## src/rtl/core_lsu.sv

```systemverilog
// core_lsu: single-outstanding RISC-V load/store unit in front of a simple
// valid/ready data bus with a separate completion (RVALID) channel.
// Optional feature macro: LSU_MISALIGN_SPLIT_EN. When it is defined,
// misaligned accesses are executed, in two bus beats if they cross a bus
// word. When it is undefined, misaligned accesses complete with an error.
module core_lsu #(
  parameter int DATA_W = 32
) (
  input  logic                CLK,
  input  logic                NRST,
  input  logic                REQ_VALID,
  output logic                REQ_READY,
  input  logic                REQ_WE,
  input  logic [2:0]          REQ_FUNCT3,
  input  logic [DATA_W-1:0]   REQ_ADDR,
  input  logic [DATA_W-1:0]   REQ_WDATA,
  input  logic [4:0]          REQ_RD,
  output logic                RSP_VALID,
  output logic [DATA_W-1:0]   RSP_RDATA,
  output logic [4:0]          RSP_RD,
  output logic                RSP_ERR,
  output logic                DMEM_VALID,
  input  logic                DMEM_READY,
  output logic                DMEM_WE,
  output logic [DATA_W-1:0]   DMEM_ADDR,
  output logic [DATA_W/8-1:0] DMEM_WSTRB,
  output logic [DATA_W-1:0]   DMEM_WDATA,
  input  logic                DMEM_RVALID,
  input  logic [DATA_W-1:0]   DMEM_RDATA,
  input  logic                DMEM_ERR
);

  localparam int NB = DATA_W / 8;
  localparam int LB = $clog2(NB);

  typedef enum logic [2:0] {IDLE, BEAT, WAIT, BEAT2, WAIT2, RESP} state_t;

  state_t              state;
  logic                we_q;
  logic [2:0]          f3_q;
  logic [LB-1:0]       off_q;
  logic [DATA_W-1:0]   base_q;
  logic                split_q;
  logic [NB-1:0]       strb2_q;
  logic [DATA_W-1:0]   wdata2_q;
  logic [DATA_W-1:0]   rbuf_q;

  logic [LB-1:0]       off;
  logic [DATA_W-1:0]   base;
  int                  sz;
  logic                legal;
  logic                bad;
  logic                split;
  logic [2*NB-1:0]     strb_w;
  logic [2*DATA_W-1:0] wd_w;
  logic [2*DATA_W-1:0] cat;
  logic [DATA_W-1:0]   ld_raw;
  logic [DATA_W-1:0]   ld_data;

  assign off  = REQ_ADDR[LB-1:0];
  assign base = {REQ_ADDR[DATA_W-1:LB], {LB{1'b0}}};

  // Sign- or zero-extend the low (8 << f3[1:0]) bits; f3[2] selects unsigned.
  function automatic logic [DATA_W-1:0] extend(input logic [DATA_W-1:0] d,
                                               input logic [2:0] f3);
    logic [DATA_W-1:0] r;
    int  bits;
    logic s;
    bits = 8 << f3[1:0];
    s    = 1'b0;
    for (int i = 0; i < DATA_W; i++)
      if (i == bits - 1) s = d[i] & ~f3[2];
    for (int i = 0; i < DATA_W; i++)
      r[i] = (i < bits) ? d[i] : s;
    return r;
  endfunction

  // Decode the incoming request: legality, alignment, and the lane-shifted
  // strobes/data spanning two bus words (upper half feeds the second beat).
  always_comb begin
    sz     = 1 << REQ_FUNCT3[1:0];
    legal  = 1'b0;
    strb_w = '0;
    wd_w   = '0;
    case (REQ_FUNCT3)
      3'b000, 3'b001, 3'b010: legal = 1'b1;
      3'b011:                 legal = (DATA_W == 64);
      3'b100, 3'b101:         legal = !REQ_WE;
      3'b110:                 legal = !REQ_WE && (DATA_W == 64);
      default:                legal = 1'b0;
    endcase
`ifdef LSU_MISALIGN_SPLIT_EN
    bad   = !legal;
    split = (int'(off) + sz) > NB;
`else
    bad   = !legal || ((int'(off) & (sz - 1)) != 0);
    split = 1'b0;
`endif
    for (int i = 0; i < NB; i++) begin
      strb_w[i] = (i < sz);
      if (i < sz) wd_w[8*i +: 8] = REQ_WDATA[8*i +: 8];
    end
    strb_w = strb_w << off;
    wd_w   = wd_w << {off, 3'b000};
  end

  // Merge returned beat(s) and shift the addressed bytes down to bit 0.
  always_comb begin
    cat     = (state == WAIT2) ? {DMEM_RDATA, rbuf_q} : {{DATA_W{1'b0}}, DMEM_RDATA};
    ld_raw  = DATA_W'(cat >> {off_q, 3'b000});
    ld_data = extend(ld_raw, f3_q);
  end

  // Request/beat/response sequencer; all outputs are registered here.
  always_ff @(posedge CLK or negedge NRST) begin
    if (!NRST) begin
      state      <= IDLE;
      REQ_READY  <= 1'b1;
      RSP_VALID  <= 1'b0;
      RSP_RDATA  <= '0;
      RSP_RD     <= '0;
      RSP_ERR    <= 1'b0;
      DMEM_VALID <= 1'b0;
      DMEM_WE    <= 1'b0;
      DMEM_ADDR  <= '0;
      DMEM_WSTRB <= '0;
      DMEM_WDATA <= '0;
      we_q       <= 1'b0;
      f3_q       <= '0;
      off_q      <= '0;
      base_q     <= '0;
      split_q    <= 1'b0;
      strb2_q    <= '0;
      wdata2_q   <= '0;
      rbuf_q     <= '0;
    end else begin
      RSP_VALID <= 1'b0;
      RSP_RDATA <= '0;
      RSP_ERR   <= 1'b0;
      case (state)
        IDLE: if (REQ_VALID) begin
          REQ_READY <= 1'b0;
          we_q      <= REQ_WE;
          f3_q      <= REQ_FUNCT3;
          off_q     <= off;
          base_q    <= base;
          split_q   <= split;
          RSP_RD    <= REQ_RD;
          strb2_q   <= REQ_WE ? strb_w[2*NB-1:NB] : '0;
          wdata2_q  <= REQ_WE ? wd_w[2*DATA_W-1:DATA_W] : '0;
          if (bad) begin
            state     <= RESP;
            RSP_VALID <= 1'b1;
            RSP_ERR   <= 1'b1;
          end else begin
            state      <= BEAT;
            DMEM_VALID <= 1'b1;
            DMEM_WE    <= REQ_WE;
            DMEM_ADDR  <= base;
            DMEM_WSTRB <= REQ_WE ? strb_w[NB-1:0] : '0;
            DMEM_WDATA <= REQ_WE ? wd_w[DATA_W-1:0] : '0;
          end
        end
        BEAT: if (DMEM_READY) begin
          DMEM_VALID <= 1'b0;
          state      <= WAIT;
        end
        WAIT: if (DMEM_RVALID) begin
          if (DMEM_ERR) begin
            state     <= RESP;
            RSP_VALID <= 1'b1;
            RSP_ERR   <= 1'b1;
          end else if (split_q) begin
            state      <= BEAT2;
            rbuf_q     <= DMEM_RDATA;
            DMEM_VALID <= 1'b1;
            DMEM_ADDR  <= base_q + DATA_W'(NB);
            DMEM_WSTRB <= strb2_q;
            DMEM_WDATA <= wdata2_q;
          end else begin
            state     <= RESP;
            RSP_VALID <= 1'b1;
            RSP_RDATA <= we_q ? '0 : ld_data;
          end
        end
        BEAT2: if (DMEM_READY) begin
          DMEM_VALID <= 1'b0;
          state      <= WAIT2;
        end
        WAIT2: if (DMEM_RVALID) begin
          state     <= RESP;
          RSP_VALID <= 1'b1;
          RSP_ERR   <= DMEM_ERR;
          RSP_RDATA <= (we_q || DMEM_ERR) ? '0 : ld_data;
        end
        RESP: begin
          state     <= IDLE;
          REQ_READY <= 1'b1;
        end
        default: state <= IDLE;
      endcase
    end
  end

endmodule

```

## config.mk

```make
export PLATFORM = ihp-sg13g2
export DESIGN_NAME = core_lsu
export DESIGN_NICKNAME = d
export VERILOG_FILES = /design/src/rtl/core_lsu.sv
export SDC_FILE = /design/constraint.sdc
export NUM_CORES = 1
export LEC_CHECK = 0
export ABC_AREA = 1
export BUFFER_PORTS_ARGS = -buffer_cell sg13g2_buf_2
export CELL_PAD_IN_SITES_DETAIL_PLACEMENT = 0
export CELL_PAD_IN_SITES_GLOBAL_PLACEMENT = 2
export CORE_ASPECT_RATIO = 0.8
export CORE_MARGIN = 25
export CORE_UTILIZATION = 25
export DETAILED_ROUTE_END_ITERATION = 16
export GPL_ROUTABILITY_DRIVEN = 0
export PLACE_DENSITY = 0.78
export SKIP_LAST_GASP = 1
export SLEW_MARGIN = 10
export SYNTH_ARGS = -nofsm -noshare
export SYNTH_HDL_FRONTEND = slang
export SYNTH_SLANG_ARGS = --single-unit
```

## constraint.sdc

```tcl
create_clock -name CLK -period 2.9 [get_ports CLK]
set_clock_uncertainty 0.15 [all_clocks]
set_input_delay 0.435 -clock CLK [delete_from_list [all_inputs] [get_ports CLK]]
set_output_delay 0.435 -clock CLK [all_outputs]
set_load 0.02 [all_outputs]
```

==> flow_metrics.py, run 1 <==
metrics = {
    "critical_path": {
        "required_ns": 2.99,
        "worstPathArrival_ns": 1.97,
        "r2r_cells": 10,
        "worstSetupEndpointType": "flip-flop",
        "r2r-end": "RSP_RDATA[10]",
        "timing.rr.start": "state[1]",
        "crit_type": "reg2reg",
        "path_cells": "nor2_2 > nand2_2 > buf_1 > inv_4 > nor2_1 > inv_2 > nand4_1 > buf_1 > buf_1 > a21oi_1",
        "critPathLaunchType": "flip-flop",
        "cp_common_cell": "buf_1",
        "cp_max_fo": 8,
        "cpPeakStageDelay_ns": 0.32,
        "crit_slowest_cell": "nand4_1",
        "r2r_slack_ns": 1.01,
    },
    "timing": {
        "maxSlewViolCount": 0,
        "worst_pin_slew_ns": 0.384,
        "slew_headroom": 0.847,
        "drv_fanout": 1,
        "setup_viol": 0,
        "rsz0062_at_grt": "false",
        "period_share": 0.651,
        "hold_viol_final": 0,
        "fin_setup_tns_ns": 0,
        "fin_crit_ns": 1.89,
        "fmax_mhz": 530,
    },
    "floorplanning": {
        "start_util": 0.258,
        "die_height_um": 236,
        "rows": 48,
        "taps": 0,
        "dieArea_um2": 66800,
        "io_pins": 221,
        "coreArea_um2": 42100,
        "die_x_um": 283,
    },
    "routing": {
        "wl_mm": 32.5,
        "via_per_inst": 5.62,
        "drc": 0,
        "wire_per_inst_um": 33.1,
        "drtPass1Iterations": 4,
        "dr_wl_metal4_um": 189,
        "metal3WireLength_mm": 15.3,
        "drt-metal2-wl_mm": 17.1,
        "drtIter0Drc": 265,
        "num_vias": 5523,
        "ant_nets": 0,
    },
    "pwr": {
        "pwr_density_cell_nw_per_um2": 514,
        "p_leak_nw": 1810,
        "ir_drop_uv": 10000,
        "report.power.total_w": 0.00744,
    },
    "cells_and_area": {
        "num-nets-final": 1085,
        "drive_gt1_frac": 0.302,
        "layout.cells.non_filler": 983,
        "syn_to_final_growth_pct": 33.5,
        "diodes": 0,
        "fillers": 2792,
    },
    "cts": {
        "insertion_delay_ns": 0.36,
        "cts.path.max_buffers": 3,
        "clk_pin_slew_worst_paths_ns": 0.02,
        "root_buffer": "buf_8",
        "hold_buffers": 0,
        "cts_setup_buffers": 0,
        "cts_made_buffers": 49,
        "cts_tree": "done",
        "htreeDepth": 5,
        "clock_sinks": 117,
        "cts_resized": 0,
    },
    "global_routing": {
        "grt_overflow": 0,
        "grt_pass1_vias": 6134,
        "grt_pass1_wl_mm": 46.5,
        "grt_max_degree": 17,
        "grtUsageTotal": 0.0634,
        "antenna_found_initial": 0,
    },
    "worst_hold_path": {
        "whs_path_depth": 2,
        "hold_start": "REQ_RD[2]",
        "whs_endpoint": "RSP_RD[2]",
        "hold_path.class": "in2reg",
    },
    "flow_run": {
        "drv_cap": 0,
    },
    "placed_design": {
        "dp_hpwl_mm": 27.1,
        "place_inst": 923,
        "port_buffers": 218,
    },
    "synth": {
        "synth.avg_cell_area_um2": 16.1,
        "synth_top_area_share": 0.529,
        "synth_cell_type_count": 28,
        "netlist_area_um2": 10800,
        "syn_inst": 674,
        "ys_warn_count": 1,
        "synth_seq_cells": 117,
        "synthTopCellsByArea": "dfrbpq_1 (53%), nand2_1 (9.0%), mux2_1 (6.7%), nand3_1 (5.0%), o21ai_1 (4.9%)",
        "ys_seq_area_frac": 0.529,
        "synth_top_area_cell": "dfrbpq_1",
    },
    "run_status": {
        "violations": "fanout limit",
        "status": "finished, violations left",
    },
}
==> layout make-up <==
type                    instances  area (um2)  share of cell area
tie cells                       2        14.5             0.00100
multi-input cells             447        4270               0.295
clock buffers                  49        1500               0.104
repair buffers                289        2500               0.173
clock inverters                11        59.9             0.00414
flip-flops and latches        117        5730               0.396
inverters                      68         386              0.0267
==> power by group <==
part	switching (W)	internal [W]	total [W]
combinational	0.00123	0.000764	0.00199
sequential	0.000202	0.00294	0.00314
clock	0.000658	0.00164	0.00230
==> worst max-delay path: cells and delay by family, from the launching register on <==
family,cells,cell delay (ns)
DFF,1,0.22
buffers and inverters,5,0.71
AOI/OAI and AO/OA,1,0.11
and+or+nand+nor,4,0.58
==> cell usage in the layout (no fill, tap or decap), drive strengths merged, types with 2 or more instances in the layout <==
cell      n
nand2b    5
o21ai    59
nor3      3
tielo     2
a21o      9
nor2     43
a21oi    67
a22oi    17
dfrbpq  117
mux2     40
nand4     2
nand2   138
buf     338
nand3    60
inv      79
==> routing by layer <==
layer   part of all wire  global-route usage  vias to the layer above
Metal4            0.0058                   0                        0
Metal1                 -                   -                     2936
Metal2              0.52               0.148                     2552
Metal5                 0                   0                        -
Metal3              0.47               0.110                       35
==> sequential cells by signal, summed over array words and instances (netlist names), 2 cells and up <==
name and count:
RSP_RD 5, DMEM_WDATA 32, DMEM_WSTRB 4, state 3
RSP_RDATA 32, DMEM_ADDR 30, f3_q 3, off_q 2
==> cell usage after synthesis <==
cell and number:
a21o_1 9, a21oi_1 56, a21oi_2 11, a22oi_1 17, buf_1 13, buf_2 15
buf_4 11, buf_8 2, dfrbpq_1 117, inv_1 63, inv_2 3, inv_4 2
mux2_1 40, nand2_1 134, nand2_2 4, nand2b_1 5, nand3_1 60, nand3b_1 1
nand4_1 2, nor2_1 37, nor2_2 6, nor2b_2 1, nor3_1 2, nor3_2 1
nor4_1 1, o21ai_1 59, or2_1 1, tielo 1
==> stage by stage <==
step | hold slack (ns) | worst slack, ns | cell area (um2) | utilization
3_3_place_gp | 0.132 | 0.800 | 12900 | 0.307
6_report | 0.108 | 1.01 | 14500 | 0.344
5_1_grt | 0.0492 | 0.914 | 14500 | 0.344
2_1_floorplan | 0.139 | 1.54 | 10800 | -
4_1_cts | 0.0685 | 0.992 | 14500 | 0.344
3_5_place_dp | 0.135 | 0.707 | 12900 | 0.307
==> worst max-delay path by stage <==
stage	from	endpoint	slack, ns	depth (start not counted)
finish	state[1]	RSP_RDATA[10]	1.01	10
floorplan	REQ_FUNCT3[1]	DMEM_WDATA[12]	1.54	9
CTS	state[0]	RSP_RDATA[10]	0.99	10
global route	state[0]	RSP_RDATA[10]	0.91	10
global placement	REQ_ADDR[0]	DMEM_ADDR[23]	0.80	9
detailed placement	REQ_ADDR[0]	DMEM_ADDR[24]	0.71	9
==> cells by family after synthesis <==
kind of cell           Yosys count  share of synthesized area
AO/OA/AOI/OAI                  152                      0.139
flip-flops                     117                      0.529
other                            1                   0.000670
multiplexers                    40                     0.0670
buffers and inverters          109                     0.0761
AND/OR/NAND/NOR                255                      0.188
Note: power is estimated with default switching activity, not from simulation.
==> inputs of run 2 (changes only) <==
Clock period 2.9 ns to 1.75 ns, I/O delays scaled along.
==> run 2 against run 1 <==
  * The flow still finishes with violations (fanout limit)
  * Clock-buffer cell count unchanged
  * Non-clock buffer count up 71
  * Via count grew 5.7%
  * Total power grew 68%
  * Maximum frequency up 10%
  * Final area grew 7.7%
  * Combinational power increased by 73%
  * Critical path depth decreased by 2
  * Register-to-register slack worse by 0.97 ns
==> flow_metrics.py, run 2 (synthesis results as in run 1) <==
metrics = {
    "critical_path": {
        "crit_buf_inv": 4,
        "cpPeakStageDelay_ns": 0.40,
        "path_cells": "buf_2 > buf_1 > buf_1 > nand2_1 > o21ai_1 > dlygate4sd3_1 > nand3_1 > a21oi_1",
        "critPathLaunchType": "flip-flop",
        "crit_slowest_cell": "dlygate4sd3_1",
        "required_ns": 1.85,
        "cp_max_fo": 8,
        "worstSetupEndpointType": "flip-flop",
        "cp_top_family": "buffers and inverters",
        "worstPathArrival_ns": 1.81,
        "crit_type": "reg2reg",
        "r2r_cells": 8,
        "cp_common_cell": "buf_1",
        "path_depth": 8,
    },
    "global_routing": {
        "grt_overflow": 0,
        "grt_pass1_vias": 6512,
        "grt_pass1_wl_mm": 48.3,
        "grt_max_degree": 17,
        "antenna_found_initial": 0,
        "grtUsageTotal": 0.0649,
    },
    "flow_run": {
        "drv_cap": 0,
    },
    "cells_and_area": {
        "diodes": 0,
        "layout_commonest_cell": "buf_2",
        "num-nets-final": 1156,
        "fillers": 2735,
        "syn_to_final_growth_pct": 43.8,
        "layout.cells.non_filler": 1054,
        "drive_gt1_frac": 0.299,
        "final_cell_mix": "buf_2 (234), nand2_1 (134), dfrbpq_1 (117)",
        "top_regs": "DMEM_WDATA x32, RSP_RDATA x32, DMEM_ADDR x30",
    },
    "floorplanning": {
        "taps": 0,
        "die_height_um": 236,
        "rows": 48,
        "io_pins": 221,
        "die_x_um": 283,
        "dieArea_um2": 66800,
        "start_util": 0.258,
        "coreArea_um2": 42100,
    },
    "timing": {
        "setup_viol": 0,
        "fin_setup_tns_ns": 0,
        "worst_pin_slew_ns": 0.418,
        "drv_fanout": 1,
        "rsz0062_at_grt": "false",
        "maxSlewViolCount": 0,
        "slew_headroom": 0.833,
        "hold_viol_final": 0,
        "fin_crit_ns": 1.71,
        "period_share": 0.978,
        "fmax_mhz": 584,
    },
    "placed_design": {
        "dp_hpwl_mm": 27.2,
        "place_inst": 936,
        "port_buffers": 218,
    },
    "routing": {
        "drc": 0,
        "drtIter0Drc": 300,
        "wire_per_inst_um": 31.7,
        "ant_nets": 0,
        "via_per_inst": 5.54,
        "wl_mm": 33.4,
        "drtPass1Iterations": 4,
        "num_vias": 5836,
    },
    "cts": {
        "clock_sinks": 117,
        "root_buffer": "buf_8",
        "insertion_delay_ns": 0.36,
        "cts.path.max_buffers": 3,
        "cts_resized": 0,
        "clk_pin_slew_worst_paths_ns": 0.02,
        "cts_tree": "done",
        "htreeDepth": 5,
        "cts_made_buffers": 49,
    },
    "pwr": {
        "report.power.total_w": 0.0125,
        "ir_drop_uv": 15300,
        "pwr_density_cell_nw_per_um2": 802,
        "p_leak_nw": 1760,
    },
    "worst_hold_path": {
        "whs_path_depth": 5,
        "hold_path.class": "in2reg",
    },
    "run_status": {
        "status": "finished, violations left",
        "violations": "fanout limit",
    },
}
## run 2: repair_timing
action | in CTS | in global routing
endpoints found under the hold margin | 60 | 2
hold buffers | 51 | 7
setup buffers | 0 | 0
## run 2: metrics by stage
step | setup slack, ns | util | cell area (um2) | hold slack (ns)
after floorplan | 0.565 | - | 10800 | 0.139
after CTS | 0.0919 | 0.368 | 15500 | 0.0203
after global routing | 0.00399 | 0.370 | 15600 | 0.0235
after global placement | 0.160 | 0.311 | 13100 | 0.129
after detailed placement | 0.0987 | 0.311 | 13100 | 0.134
final | 0.0383 | 0.370 | 15600 | 0.0542
## run 2: cell type report
class / instances / area, um2 / area share
Clock buffer: 49 / 1500 / 0.0966
Clock inverter: 11 / 59.9 / 0.00384
Inverter: 68 / 386 / 0.0248
Timing Repair Buffer: 360 / 3610 / 0.232
Sequential cell: 117 / 5730 / 0.368
Tie cell: 2 / 14.5 / 0.000932
Multi-Input combinational cell: 447 / 4270 / 0.274
## run 2: path summary, 6_finish.rpt
kind                                        to  slack, ns           from
worst max register to register    RSP_RDATA[6]       0.04       off_q[0]
worst max-delay path              RSP_RDATA[6]       0.04       off_q[0]
worst min-delay path            DMEM_WDATA[27]       0.05  REQ_WDATA[19]
max in group asynchronous         DMEM_ADDR[5]       0.95           NRST
min in group asynchronous         RSP_RDATA[1]       0.06           NRST
worst min register to register   DMEM_WDATA[4]       0.14  DMEM_WDATA[4]
## run 2: layer usage
layer,GRT usage,vias up,wire length (um)
Metal5,0,-,0
Metal4,0.00202,0,494
Metal3,0.110,53,15300
Metal2,0.152,2705,17600
Metal1,-,3078,-
## run 2: power breakdown
group / switching, W / total [W] / internal [W]
Sequential: 0.000344 / 0.00521 / 0.00487
Clock: 0.00110 / 0.00383 / 0.00273
Combinational: 0.00206 / 0.00344 / 0.00138
## run 2: worst reg2reg max path, delay by kind of cell, from the launching register on
family	cells	stage delay, ns
simple gates	2	0.14
buf+inv	4	0.93
compound gates	2	0.14
flops	1	0.24
==> inputs of run 3 (changes only) <==
Settings changed: CELL_PAD_IN_SITES_GLOBAL_PLACEMENT 2 to 1, GPL_ROUTABILITY_DRIVEN 0 to unset, PLACE_DENSITY 0.78 to 0.67, TNS_END_PERCENT set to 5.
==> run 3 against run 2 <==
  * Worst setup slack improved by 0.051 ns
  * Critical path type unchanged
  * First-iteration DRC count decreased by 12%
  * Largest cell class unchanged
  * Register-to-register slack improved by 0.05 ns
  * Critical path depth decreased by 1
  * Sequential power about the same
  * Critical endpoint is now RSP_RDATA[1]
  * The flow still finishes with violations (fanout limit)
  * Sequential share of layout area decreased by 0.18 points
  * Flip-flop and latch count unchanged
  * Core utilization increased by 0.20 points
==> flow_metrics.py, run 3 (synthesis results as in run 1) <==
metrics = {
    "pwr": {
        "pwr_density_cell_nw_per_um2": 796,
        "report.power.total_w": 0.0125,
        "p_int_w": 0.00899,
        "p_switching_w": 0.00347,
        "power_frac_comb": 0.276,
        "p_leak_nw": 1770,
        "ir_drop_uv": 10900,
        "switching_share": 0.279,
        "p_clk_frac": 0.305,
        "pwr-share-seq": 0.419,
    },
    "timing": {
        "hold_viol_final": 0,
        "maxSlewViolCount": 0,
        "fin_setup_tns_ns": 0,
        "fmax_mhz": 602,
        "fin_crit_ns": 1.66,
        "worst_pin_slew_ns": 0.266,
        "setup_viol": 0,
        "drv_fanout": 1,
        "finalWorstSetupSlack_ns": 0.0891,
        "slew_headroom": 0.894,
        "period_share": 0.949,
        "hold_ws_ns": 0.00795,
        "rsz0062_at_grt": "false",
    },
    "floorplanning": {
        "start_util": 0.258,
        "taps": 0,
        "rows": 48,
        "die_height_um": 236,
        "die_x_um": 283,
        "io_pins": 221,
        "dieArea_um2": 66800,
        "coreArea_um2": 42100,
    },
    "run_status": {
        "violations": "fanout limit",
        "status": "finished, violations left",
    },
    "global_routing": {
        "grt_pass1_vias": 6384,
        "grtUsageTotal": 0.0651,
        "grt_max_degree": 17,
        "grt_overflow": 0,
        "grt_pass1_wl_mm": 48.3,
        "antenna_found_initial": 0,
    },
    "critical_path": {
        "cp_max_fo": 8,
        "worstPathArrival_ns": 1.77,
        "crit_type": "reg2reg",
        "critPathLaunchType": "flip-flop",
        "timing.rr.start": "off_q[0]",
        "r2r_cells": 7,
        "worstSetupEndpointType": "flip-flop",
        "r2r_slack_ns": 0.09,
        "r2r-end": "RSP_RDATA[1]",
        "required_ns": 1.85,
    },
    "routing": {
        "drc": 0,
        "wl_mm": 33.3,
        "drtPass1Iterations": 4,
        "num_vias": 5848,
        "drtIter0Drc": 264,
        "dr_wl_metal4_mm": 1.02,
        "via_per_inst": 5.54,
        "metal3WireLength_mm": 15.3,
        "ant_nets": 0,
        "drt-metal2-wl_mm": 17.0,
        "wire_per_inst_um": 31.6,
    },
    "cells_and_area": {
        "top_regs": "DMEM_WDATA x32, RSP_RDATA x32, DMEM_ADDR x30",
        "final_area_um2": 15700,
        "syn_to_final_growth_pct": 44.6,
        "num-nets-final": 1158,
        "final_cell_mix": "buf_2 (227), nand2_1 (134), dfrbpq_1 (116)",
        "drive_gt1_frac": 0.298,
        "layout_commonest_cell": "buf_2",
        "diodes": 0,
    },
    "worst_hold_path": {
        "whs_path_depth": 3,
        "whs_endpoint": "off_q[0]",
        "hold_path.class": "in2reg",
        "hold_start": "REQ_ADDR[0]",
    },
    "cts": {
        "cts_made_buffers": 49,
        "cts_tree": "done",
        "insertion_delay_ns": 0.36,
        "clock_sinks": 117,
        "cts.path.max_buffers": 3,
        "clk_pin_slew_worst_paths_ns": 0.03,
        "htreeDepth": 5,
        "root_buffer": "buf_8",
    },
    "placed_design": {
        "dp_hpwl_mm": 27.3,
        "pre_cts_slack_ns": 0.149,
        "placed_cell_area_um2": 13200,
        "gp_congestion": 0.556,
        "port_buffers": 218,
    },
    "flow_run": {
        "drv_cap": 0,
    },
}
==> run 3: cell types whose count changed in the layout (fill, tap and decap cells not counted), sizes merged <==
cell / change
dlygate4sd3: -1
buf: +3
==> run 3: timing repair <==
item	in CTS	in global routing
setup buffers	0	0
setup endpoints to repair	0	1
hold buffers	56	1
resized for setup	0	3
endpoints found under the hold margin	58	1
==> run 3: routing by layer <==
metal / up-vias / share of wire / GRT usage
Metal5: - / 0 / 0
Metal3: 81 / 0.46 / 0.110
Metal2: 2681 / 0.51 / 0.155
Metal4: 0 / 0.031 / 0.00104
Metal1: 3086 / - / -
==> run 3: worst max-delay path: stages (launching register included) <==
cell           delay [ns]
dfrbpq_2             0.23
buf_4                0.13
nor2_1               0.04
a21oi_1              0.09
dlygate4sd3_1        0.40
nand2_1              0.06
a21oi_1              0.08
dlygate4sd3_1        0.38
==> run 3: how the worst max path moves through the flow <==
stage	depth (start not counted)	endpoint	from	slack, ns
6_report	7	RSP_RDATA[1]	off_q[0]	0.09
5_1_grt	8	RSP_RDATA[3]	state[0]	0.01
4_1_cts	7	RSP_RDATA[1]	off_q[0]	0.07
3_5_place_dp	8	DMEM_ADDR[6]	REQ_ADDR[1]	0.15
3_3_place_gp	8	DMEM_ADDR[5]	REQ_ADDR[1]	0.15
2_1_floorplan	9	DMEM_WDATA[12]	REQ_FUNCT3[1]	0.56
==> run 3: through the flow <==
step | std cells | utilization
finish | 1056 | 0.372
global route | 1056 | 0.372
CTS | 1055 | 0.372
detailed placement | 939 | 0.313
global placement | 939 | 0.313
floorplan | 675 | -
==> run 3: area by class of cell <==
type	count	area [um2]
Multi-Input combinational cell	447	4270
Inverter	68	386
Clock inverter	11	59.9
Sequential cell	117	5730
Clock buffer	49	1500
Timing Repair Buffer	362	3690
Tie cell	2	14.5
Fill cell	2676	26400
==> run 3: power groups by stage <==
stage | registers [W] | clock network, W | logic [W]
6_report | 0.00522 | 0.00380 | 0.00344
2_1_floorplan | 0.00559 | 0 | 0.00165
5_1_grt | 0.00531 | 0.00402 | 0.00382
4_1_cts | 0.00524 | 0.00386 | 0.00348
3_3_place_gp | 0.00526 | 0 | 0.00338
3_5_place_dp | 0.00525 | 0 | 0.00338
